**src/rtl/pipe_pkg.sv**
```systemverilog
// Shared defaults and the stage record for the pipeline register chain.
package pipe_pkg;
  localparam int DEF_WIDTH = 16;
  localparam int DEF_DEPTH = 3;
  localparam int DEF_CNT_W = 16;

  typedef struct packed {
    logic                 valid;
    logic [DEF_WIDTH-1:0] data;
  } stage_t;
endpackage

```
**src/rtl/pipe_stage.sv**
```systemverilog
// One valid/data pipeline register: load-enable takes the upstream entry,
// kill drops the valid bit while the data is held.
module pipe_stage import pipe_pkg::*; #(
  parameter int WIDTH = DEF_WIDTH
) (
  input  logic             clk,
  input  logic             rst,
  input  logic             en,
  input  logic             kill,
  input  logic             inValid,
  input  logic [WIDTH-1:0] inData,
  output logic             valid,
  output logic [WIDTH-1:0] data
);
  always_ff @(posedge clk) begin
    if (rst) begin
      valid <= 1'b0;
      data  <= '0;
    end else if (en) begin
      valid <= inValid;
      data  <= inData;
    end else if (kill) begin
      valid <= 1'b0;
    end
  end
endmodule

```
**src/rtl/pipe_reg_chain.sv**
```systemverilog
// DEPTH-stage register chain with hold, bubble and per-stage flush.
// Performance counters are built only when PIPE_REG_CHAIN_PERF_EN is defined.
module pipe_reg_chain import pipe_pkg::*; #(
  parameter int WIDTH = DEF_WIDTH,
  parameter int DEPTH = DEF_DEPTH,
  parameter int CNT_W = DEF_CNT_W
) (
  input  logic                   clk,
  input  logic                   rst,
  input  logic                   in_valid,
  input  logic [WIDTH-1:0]       in_data,
  input  logic                   hold,
  input  logic                   bubble,
  input  logic [DEPTH-1:0]       flush_mask,
  output logic                   in_ready,
  output logic [DEPTH-1:0]       stage_valid,
  output logic [DEPTH*WIDTH-1:0] stage_data,
  output logic                   out_valid,
  output logic [WIDTH-1:0]       out_data,
  output logic [CNT_W-1:0]       stall_cycles,
  output logic [CNT_W-1:0]       flush_count
);
  logic [DEPTH-1:0]            vEff;
  logic [DEPTH-1:0][WIDTH-1:0] dataQ;

  assign vEff       = stage_valid & ~flush_mask;
  assign in_ready   = ~hold & ~bubble;
  assign stage_data = dataQ;
  assign out_valid  = vEff[DEPTH-1];
  assign out_data   = dataQ[DEPTH-1];

  for (genvar i = 0; i < DEPTH; i++) begin : gStage
    logic             en, kill, srcValid;
    logic [WIDTH-1:0] srcData;
    if (i == 0) begin : gHead
      // A bubble leaves stage 0 data in place and only drops its valid.
      assign en       = ~hold & ~bubble;
      assign kill     = hold ? flush_mask[0] : bubble;
      assign srcValid = in_valid;
      assign srcData  = in_data;
    end else begin : gBody
      assign en       = ~hold;
      assign kill     = flush_mask[i];
      assign srcValid = vEff[i-1];
      assign srcData  = dataQ[i-1];
    end
    pipe_stage #(.WIDTH(WIDTH)) uStage (
      .clk(clk), .rst(rst), .en(en), .kill(kill),
      .inValid(srcValid), .inData(srcData),
      .valid(stage_valid[i]), .data(dataQ[i])
    );
  end

`ifdef PIPE_REG_CHAIN_PERF_EN
  localparam int SW = CNT_W + 9;
  localparam logic [CNT_W-1:0] CNT_MAX = '1;
  logic [CNT_W-1:0] stallQ, flushQ;
  logic [SW-1:0]    killCnt, flushSum;

  always_comb begin
    killCnt = '0;
    for (int i = 0; i < DEPTH; i++)
      killCnt = killCnt + SW'(stage_valid[i] & flush_mask[i]);
    flushSum = SW'(flushQ) + killCnt;
  end

  // Both counters stick at all-ones rather than wrapping.
  always_ff @(posedge clk) begin
    if (rst) begin
      stallQ <= '0;
      flushQ <= '0;
    end else begin
      if (hold && stallQ != CNT_MAX) stallQ <= stallQ + CNT_W'(1);
      flushQ <= (flushSum > SW'(CNT_MAX)) ? CNT_MAX : flushSum[CNT_W-1:0];
    end
  end

  assign stall_cycles = stallQ;
  assign flush_count  = flushQ;
`else
  assign stall_cycles = '0;
  assign flush_count  = '0;
`endif
endmodule

```
**config.mk**
```make
export PLATFORM = ihp-sg13g2
export DESIGN_NAME = pipe_reg_chain
export DESIGN_NICKNAME = d
export VERILOG_FILES = /design/src/rtl/pipe_pkg.sv /design/src/rtl/pipe_stage.sv /design/src/rtl/pipe_reg_chain.sv
export SDC_FILE = /design/constraint.sdc
export NUM_CORES = 1
export LEC_CHECK = 0
export BUFFER_PORTS_ARGS = -buffer_cell sg13g2_buf_2
export CORE_UTILIZATION = 25
export DETAILED_ROUTE_END_ITERATION = 16
export RECOVER_POWER = 100
export SETUP_SLACK_MARGIN = 0.3
export SLEW_MARGIN = 20
export SYNTH_ARGS = -nofsm -noshare
export SYNTH_HDL_FRONTEND = slang
export SYNTH_SLANG_ARGS = --single-unit
export TNS_END_PERCENT = 1
```
**constraint.sdc**
```tcl
create_clock -name clk -period 1.2 [get_ports clk]
set_input_delay 0.24 -clock clk [delete_from_list [all_inputs] [get_ports clk]]
set_output_delay 0.24 -clock clk [all_outputs]
set_load 0.01 [all_outputs]
```
==> results.yml, run 1 <==
layout:
  finalInstanceArea_um2: 5570
  num-nets-final: 445
  final_util_pct: 31.5
  layout-drive-gt1-share_pct: 12.5
  fillers: 1245
  area_growth_syn_to_layout_pct: 23.3
  multi_input_area_um2: 1390
  regArea_um2: 2500
  antenna_cells: 0
power_and_ir_drop:
  power.leakage_nw: 764
  ir_drop_mv: 4.16
  power_density_nw_per_um2: 583
timing:
  worst_slew_pin_slew_ps: 159
  slew_viol_final: 0
  max_freq_mhz: 1050
  relSlewSlack_pct: 93.7
  fin_skew_ps: 4.17
  drv_fanout: 0
  rsz0062_at_grt: "true"
  period_share_pct: 79.4
  final-hold-violation-count: 0
  setup_tns_ps: 0
  fin_crit_ps: 953
  setup_slack_ps: 247
  report.final.setup_viol: 0
setup_path:
  slowest_delay_ps: 180
  worst-path-max-fanout: 7
  critical_path_class: "primary input to flop"
  cp_num_buf_inv: 3
  critPathCaptureType: "flop"
  cp_top_family: "buffers and inverters"
  path_cells: "buf_1 > or2_1 > buf_1 > buf_1 > nand2_1 > a21oi_1"
  crit_arrival_ps: 1060
  start_kind: "primary input"
  critPathSlowestCell: "or2_1"
  worst_ep_required_time_ps: 1300
  cp_common_cell: "buf_1"
floorplanning:
  num_io_pins: 125
  die_h_um: 169
  start_util_pct: 25.5
  rows: 35
  fp.dieArea_um2: 28700
  die_w_um: 169
  n_tap_cell: 0
  coreArea_um2: 17700
yosys:
  avgSynthCellArea_um2: 16.2
  synth_commonest_cells: "buf_1, nand2_1, dfrbpq_1, a21oi_1, nand2b_1"
  synthesis.area_um2: 4520
  synth-seq-cells: 51
  ys.flop_type: "dfrbpq_1"
  syn_inst: 279
  synth.largest_area_cell: "dfrbpq_1"
  synthTopCellsByArea: "dfrbpq_1, buf_1, nand2_1"
  yosysWarnings: 1
  synthDistinctLibCells: 20
  synth_most_common_cell: "buf_1"
  synth_top_cell_area_share_pct: 55.3
  synth_seq_area_share_pct: 55.3
grt:
  grt_use_metal4_pct: 0
  grt_antenna_before_repair: 0
  grt.busiest_layer: "Metal2"
  grt_max_degree: 9
  grt_pass1_wl_um: 14600
  grt_usage_pct: 4.61
  use_metal2_pct: 12.1
  grt_use_metal3_pct: 6.89
  grt_pass1_vias: 2074
  overflow: 0
drt:
  drtIter0Drc: 66
  firstDrtPassIters: 4
  wirelength_um: 9830
  drc_errors: 0
  avgViaCountPerCell: 4.59
  wl_per_cell_um: 23.2
  ant_nets: 0
  num_vias: 1946
min_path:
  hp-class: "primary input to flop"
clock_tree:
  cts_made_buffers: 9
  cts.sinks: 51
  cts_buffer_depth: 2
  cts_tree: "built"
  cts_root_buffer: "buf_4"
  clock_latency_ps: 230
  clk_pin_slew_ps: 50
  ctsHoldBuffers: 0
  htreeDepth: 3
placed_design:
  globalplace.congestion: 0.483
  io_buffers: 92
  dpl-instance-area_um2: 5550
  post-dp-hpwl_um: 8330
  dp_slack_ps: 104
outcome:
  status: "completed"
flow_run:
  maxCapViolCount: 0
==> layer usage <==
layer | wire (um) | up-vias | share of wire (%)
Metal5 | 0 | - | 0
Metal3 | 3960 | 12 | 40
Metal2 | 5780 | 846 | 59
Metal4 | 94 | 0 | 0.96
Metal1 | - | 1088 | -
==> worst reg2reg max path: cells and delay by family (launching register included) <==
kind | cells | stage delay (ps)
AOI/OAI and AO/OA | 1 | 90
DFF | 1 | 190
and+or+nand+nor | 2 | 180
==> cell type report <==
cell class	count	area share, %
tie cells	83	10.8
multi-input cells	156	24.9
inverters	2	0.423
clock buffers	9	2.34
clock inverters	5	0.488
flip-flops and latches	51	44.8
repair buffers	118	16.2
==> metrics by stage <==
step	hold slack [ps]	power (mW)	cells
6_report	167	3.25	424
4_1_cts	152	3.30	424
2_1_floorplan	285	2.57	360
3_3_place_gp	296	2.63	409
3_5_place_dp	305	2.63	409
5_1_grt	134	3.38	424
==> repair_timing <==
action                                  CTS  global route
pin swaps                                 1             0
endpoints found under the setup margin    1             1
gates cloned                              0             0
resized for setup                         2             1
setup buffers                             1             0
==> kinds of logic after synthesis <==
family | synth area share (%)
buf+inv | 13.6
other cells | 0.321
flops | 55.3
simple gates | 19.5
compound gates | 11.3
==> path summary, 6_finish.rpt <==
check                                        startpoint  depth (start not counted)  slack (ps)                               endpoint
hold / removal                               in_data[1]                          3         170  gStage[0].uStage.data[1]$_SDFFE_PP0P_
setup / recovery                                   hold                          6         250  gStage[0].uStage.data[7]$_SDFFE_PP0P_
setup reg to reg    gStage[1].uStage.valid$_SDFFE_PP0P_                          3         620    gStage[2].uStage.valid$_SDFFE_PP0P_
hold reg to reg   gStage[2].uStage.data[7]$_SDFFE_PP0N_                          2         310  gStage[2].uStage.data[7]$_SDFFE_PP0N_
==> where the power goes <==
part           switching, mW  internal [mW]
clock network          0.371          0.289
registers             0.0211           2.34
logic                  0.143         0.0847
total                  0.536           2.72
==> registers in the layout, summed over array words and instances (netlist names) <==
register             cells
gStage.uStage.data      48
gStage.uStage.valid      3
==> cell usage in the layout, fill, tap and decap left out <==
master and count:
nand2_2 9, tielo 32, nor2b_1 2, nand2_1 55, tiehi 51, or2_1 1
buf_2 26, inv_8 1, dfrbpq_1 51, a21oi_2 8, or3_1 1, buf_4 9
buf_1 92, nand2b_1 35, inv_1 6, a21oi_1 40, o21ai_1 3, or4_1 1
nand3b_1 1
Power figures use the tool's default switching activity.
==> inputs of run 2 (changes only) <==
==> constraint.sdc (replaced) <==
create_clock -name clk -period 0.95 [get_ports clk]
set_input_delay 0.19 -clock clk [delete_from_list [all_inputs] [get_ports clk]]
set_output_delay 0.19 -clock clk [all_outputs]
set_load 0.01 [all_outputs]
==> run 2 against run 1 <==
Sequential power rose by 26%. Hold slack got worse by 50 ps. Clock power rose by 26%. Flip-flop and latch count did not move. Power rose by 27%. Critical path depth fell by 2. Utilization rose by 0.62 points. Routed wire length fell by 2.4%. Largest power group unchanged. First-iteration DRC count did not move. Design area rose by 2.0%.
==> results.yml, run 2 (synthesized netlist as in run 1, its figures left out) <==
layout:
  largest_register_ff_count: 48
  num-nets-final: 451
  multi_input_area_um2: 1390
  largest-register: "gStage.uStage.data"
  finalNonFillerCells: 430
  layout-drive-gt1-share_pct: 13.3
  area_growth_syn_to_layout_pct: 25.8
  final_cell_mix: "buf_1, nand2_1, dfrbpq_1, tiehi, a21oi_1"
  regArea_um2: 2500
  fillers: 1231
  final_common_cell: "buf_1"
  antenna_cells: 0
  reg_top3: "gStage.uStage.data: 48 flops, gStage.uStage.valid: 3 flops"
timing:
  slew_viol_final: 0
  drv_fanout: 0
  period_share_pct: 86.6
  relSlewSlack_pct: 93.0
  fin_skew_ps: 3.91
  rsz0062_at_grt: "true"
  max_freq_mhz: 1220
  fin_crit_ps: 823
  final-hold-violation-count: 0
  setup_tns_ps: 0
  report.final.setup_viol: 0
  worst_slew_pin_slew_ps: 177
clock_tree:
  cts_made_buffers: 9
  clock_latency_ps: 230
  cts_buffer_depth: 2
  cts_tree: "built"
  htreeDepth: 3
  cts_root_buffer: "buf_4"
  clk_pin_slew_ps: 50
  cts.sinks: 51
setup_path:
  slowest_delay_ps: 210
  critical_path_class: "primary input to output port"
  r2r_cells: 4
  path_cells: "buf_1 > or2_1 > inv_8 > buf_2"
  critPathCaptureType: "output port"
  worst_ep_required_time_ps: 760
  critPathSlowestCell: "or2_1"
  start_kind: "primary input"
  worst-path-max-fanout: 8
  crit_arrival_ps: 630
drt:
  firstDrtPassIters: 4
  highest_layer: "Metal4"
  wl_metal3_um: 4150
  drc_errors: 0
  wl_per_cell_um: 22.3
  ant_nets: 0
  num_vias: 1928
  metal2Wirelength_um: 5400
  wirelength_um: 9590
  avgViaCountPerCell: 4.48
  drtIter0Drc: 66
  wl_metal4_um: 39
grt:
  grt_usage_pct: 4.55
  grt_antenna_before_repair: 0
  grt_pass1_wl_um: 14300
  overflow: 0
  grt_pass1_vias: 2016
  grt_max_degree: 9
floorplanning:
  num_io_pins: 125
  start_util_pct: 25.5
  die_w_um: 169
  die_h_um: 169
  fp.dieArea_um2: 28700
  coreArea_um2: 17700
  rows: 35
  n_tap_cell: 0
placed_design:
  post-dp-hpwl_um: 8070
  io_buffers: 92
  globalplace.congestion: 0.522
  dp_cells: 415
power_and_ir_drop:
  power_density_nw_per_um2: 724
  power.leakage_nw: 761
  ir_drop_mv: 5.44
outcome:
  status: "completed"
min_path:
  hp-class: "primary input to flop"
  hold_depth: 3
flow_run:
  maxCapViolCount: 0
[run 2: cell count changes in the layout (fill, tap and decap cells not counted), sizes merged]
cell  previous run  this run
buf            127       133
[run 2: report_power, final]
group          switching [mW]  internal [mW]
logic                   0.181          0.123
registers              0.0247           2.96
clock network           0.466          0.365
[run 2: layer usage]
metal,vias up,GRT usage [%]
Metal1,1096,-
Metal2,825,11.6
Metal3,7,7.10
Metal4,0,0
Metal5,-,0
[run 2: worst paths after layout]
| check | startpoint | endpoint | slack [ps] |
|---|---|---|---|
| worst min register to register | gStage[2].uStage.data[6]$_SDFFE_PP0N_ | gStage[2].uStage.data[6]$_SDFFE_PP0N_ | 310 |
| worst min-delay path | in_data[10] | gStage[0].uStage.data[10]$_SDFFE_PP0P_ | 120 |
| worst max-delay path | hold | in_ready | 130 |
| worst max register to register | gStage[2].uStage.valid$_SDFFE_PP0P_ | gStage[2].uStage.valid$_SDFFE_PP0P_ | 330 |
[run 2: what timing repair did]
item | in CTS | in global routing
gates cloned | 0 | 0
gates resized for setup | 1 | 1
setup endpoints to repair | 69 | 75
setup buffers | 1 | 0
hold buffers | 0 | 0
[run 2: worst max-delay path, delay by kind of cell]
kind	cells	cell delay, ps
buffers and inverters	3	240
and+or+nand+nor	1	210
[run 2: cell type report]
type                            instances  area share, %
Clock buffer                            9           2.30
Multi-Input combinational cell        156           24.5
Sequential cell                        51           44.0
Tie cell                               83           10.6
Timing Repair Buffer                  124           17.8
Clock inverter                          5          0.479
Inverter                                2          0.415
[run 2: stage by stage]
stage | setup slack (ps) | util (%) | power [mW] | cell area (um^2) | hold WS [ps]
finish | 127 | 32.1 | 4.12 | 5680 | 117
global route | 70.5 | 32.1 | 4.29 | 5680 | 83.3
CTS | 138 | 33.0 | 4.20 | 5850 | 97.6
detailed placement | 47.4 | 32.1 | 3.35 | 5690 | 300
global placement | 49.2 | 32.1 | 3.34 | 5690 | 292
floorplan | 181 | - | 3.25 | 5130 | 285
==> inputs of run 3 (changes only) <==
--- a/config.mk
+++ b/config.mk
@@ -8,7 +8,9 @@
 export BUFFER_PORTS_ARGS = -buffer_cell sg13g2_buf_2
 export CORE_UTILIZATION = 25
 export DETAILED_ROUTE_END_ITERATION = 16
+export GPL_ROUTABILITY_DRIVEN = 0
 export RECOVER_POWER = 100
+export REMOVE_ABC_BUFFERS = 1
 export SETUP_SLACK_MARGIN = 0.3
 export SLEW_MARGIN = 20
 export SYNTH_ARGS = -nofsm -noshare
==> run 3 against run 2 <==
Clock skew up 0.94 ps. Sequential power about the same. Clock-buffer cell count unchanged. First-iteration DRC count is 6.1% lower. Routed wire length fell by 0.23%. Power increased by 0.31%. Die area stayed put. Clock power increased by 2%. Critical path depth is the same. Utilization about the same. Critical path type unchanged. Largest cell class unchanged.
==> results.yml, run 3 (synthesized netlist as in run 1, its figures left out) <==
timing:
  report.final.setup_viol: 0
  fin_skew_ps: 4.85
  period_share_pct: 85.6
  final-hold-violation-count: 0
  drv_fanout: 0
  fin_crit_ps: 813
  setup_tns_ps: 0
  slew_viol_final: 0
  rsz0062_at_grt: "true"
  max_freq_mhz: 1230
  worst_slew_pin_slew_ps: 174
  relSlewSlack_pct: 93.0
clock_tree:
  htreeDepth: 3
  cts_root_buffer: "buf_4"
  cts_made_buffers: 9
  cts_buffer_depth: 2
  cts.sinks: 51
  cts_tree: "built"
  clock_latency_ps: 230
  clk_pin_slew_ps: 50
grt:
  grt_usage_pct: 4.62
  grt_pass1_wl_um: 14500
  grt_max_degree: 9
  grt_pass1_vias: 2080
  overflow: 0
  grt_antenna_before_repair: 0
setup_path:
  cp_common_cell: "buf_1"
  start_kind: "primary input"
  path_cells: "buf_1 > or2_1 > inv_8 > buf_1"
  critPathCaptureType: "output port"
  critical_path_class: "primary input to output port"
  critPathSlowestCell: "or2_1"
  worst_ep_required_time_ps: 760
  r2r-start: "gStage[2].uStage.valid$_SDFFE_PP0P_"
  startpoint: "hold"
  worst-path-max-fanout: 8
  slowest_delay_ps: 200
  crit_arrival_ps: 620
power_and_ir_drop:
  power_mw: 4.13
  seqPwrFrac_pct: 72.2
  internal_power_mw: 3.44
  power.leakage_nw: 758
  swShare_pct: 16.6
  pwr-share-clk_pct: 20.5
  power_density_nw_per_um2: 727
  switchingPower_mw: 0.685
  power_frac_comb_pct: 7.3
  ir_drop_mv: 5.15
floorplanning:
  rows: 35
  num_io_pins: 125
  n_tap_cell: 0
  fp.dieArea_um2: 28700
  coreArea_um2: 17700
  die_w_um: 169
  start_util_pct: 25.5
  die_h_um: 169
layout:
  final_common_cell: "buf_1"
  finalNonFillerCells: 431
  antenna_cells: 0
  layout-drive-gt1-share_pct: 12.8
  num-nets-final: 452
  reg_top3: "gStage.uStage.data: 48 flops, gStage.uStage.valid: 3 flops"
  largest_register_ff_count: 48
  area_growth_syn_to_layout_pct: 25.7
  fillers: 1252
  final_cell_mix: "buf_1, nand2_1, dfrbpq_1, tiehi, a21oi_1"
  largest-register: "gStage.uStage.data"
flow_run:
  maxCapViolCount: 0
min_path:
  min-delay-start: "in_data[11]"
  hp-class: "primary input to flop"
drt:
  firstDrtPassIters: 4
  num_vias: 1883
  wl_per_cell_um: 22.2
  avgViaCountPerCell: 4.37
  drc_errors: 0
  drtIter0Drc: 62
  wirelength_um: 9570
  ant_nets: 0
placed_design:
  io_buffers: 92
  dp_cells: 416
  post-dp-hpwl_um: 8000
outcome:
  status: "completed"
## run 3: cell types whose count changed in the layout (fill, tap and decap cells not counted)
| cell | previous run | this run |
|---|---|---|
| nand2_2 | 9 | 8 |
| a21oi_2 | 8 | 7 |
| a21oi_1 | 40 | 41 |
| nand2_1 | 55 | 56 |
| buf_8 | 4 | 3 |
| buf_4 | 9 | 11 |
| buf_2 | 25 | 24 |
| buf_1 | 95 | 96 |
## run 3: critical path: cells and delay by family
kind / cells / cell delay [ps]
buffers and inverters: 3 / 230
and+or+nand+nor: 1 / 200
## run 3: through the flow
step	setup WS [ps]	hold WS [ps]	util, %	cell area, um^2
final	137	116	32.1	5680
after global routing	71.8	87.3	32.1	5680
after CTS	141	100	33.0	5850
after detailed placement	47.9	301	32.1	5690
after global placement	47.3	294	32.1	5690
after floorplan	166	240	-	4520
## run 3: power groups by stage
stage	logic (mW)	registers (mW)	clock network [mW]
floorplan	0.123	3.03	0
global placement	0.317	3.03	0
detailed placement	0.321	3.03	0
CTS	0.322	2.98	0.908
global route	0.343	2.98	0.983
finish	0.301	2.98	0.848
## run 3: per-layer routing
layer / track usage [%] / wire length [um] / up-vias / share of wire, %
Metal1: - / - / 1097 / -
Metal2: 11.0 / 5250 / 778 / 55
Metal3: 7.75 / 4260 / 8 / 44
Metal4: 0 / 68 / 0 / 0.71
Metal5: 0 / 0 / - / 0
## run 3: path summary, 6_finish.rpt
| kind | slack, ps | end | cells after the start |
|---|---|---|---|
| worst max-delay path | 140 | in_ready | 4 |
| worst min-delay path | 120 | gStage[0].uStage.data[11]$_SDFFE_PP0P_ | 3 |
| worst max register to register | 340 | gStage[2].uStage.valid$_SDFFE_PP0P_ | 4 |
| worst min register to register | 310 | gStage[2].uStage.data[5]$_SDFFE_PP0N_ | 2 |
## run 3: timing repair
| item | CTS | global route |
|---|---|---|
| setup buffers | 1 | 0 |
| cloned | 0 | 0 |
| setup endpoints to repair | 71 | 73 |
| resized for setup | 1 | 1 |
| hold buffers | 0 | 0 |
## run 3: final cells by class
type / count / area, um^2 / share of cell area [%]
timing repair buffer: 125 / 1010 / 17.9
sequential: 51 / 2500 / 44.0
inverter: 2 / 23.6 / 0.415
tie: 83 / 602 / 10.6
clock inverter: 5 / 27.2 / 0.479
clock buffer: 9 / 131 / 2.30
multi-input combinational: 156 / 1380 / 24.3
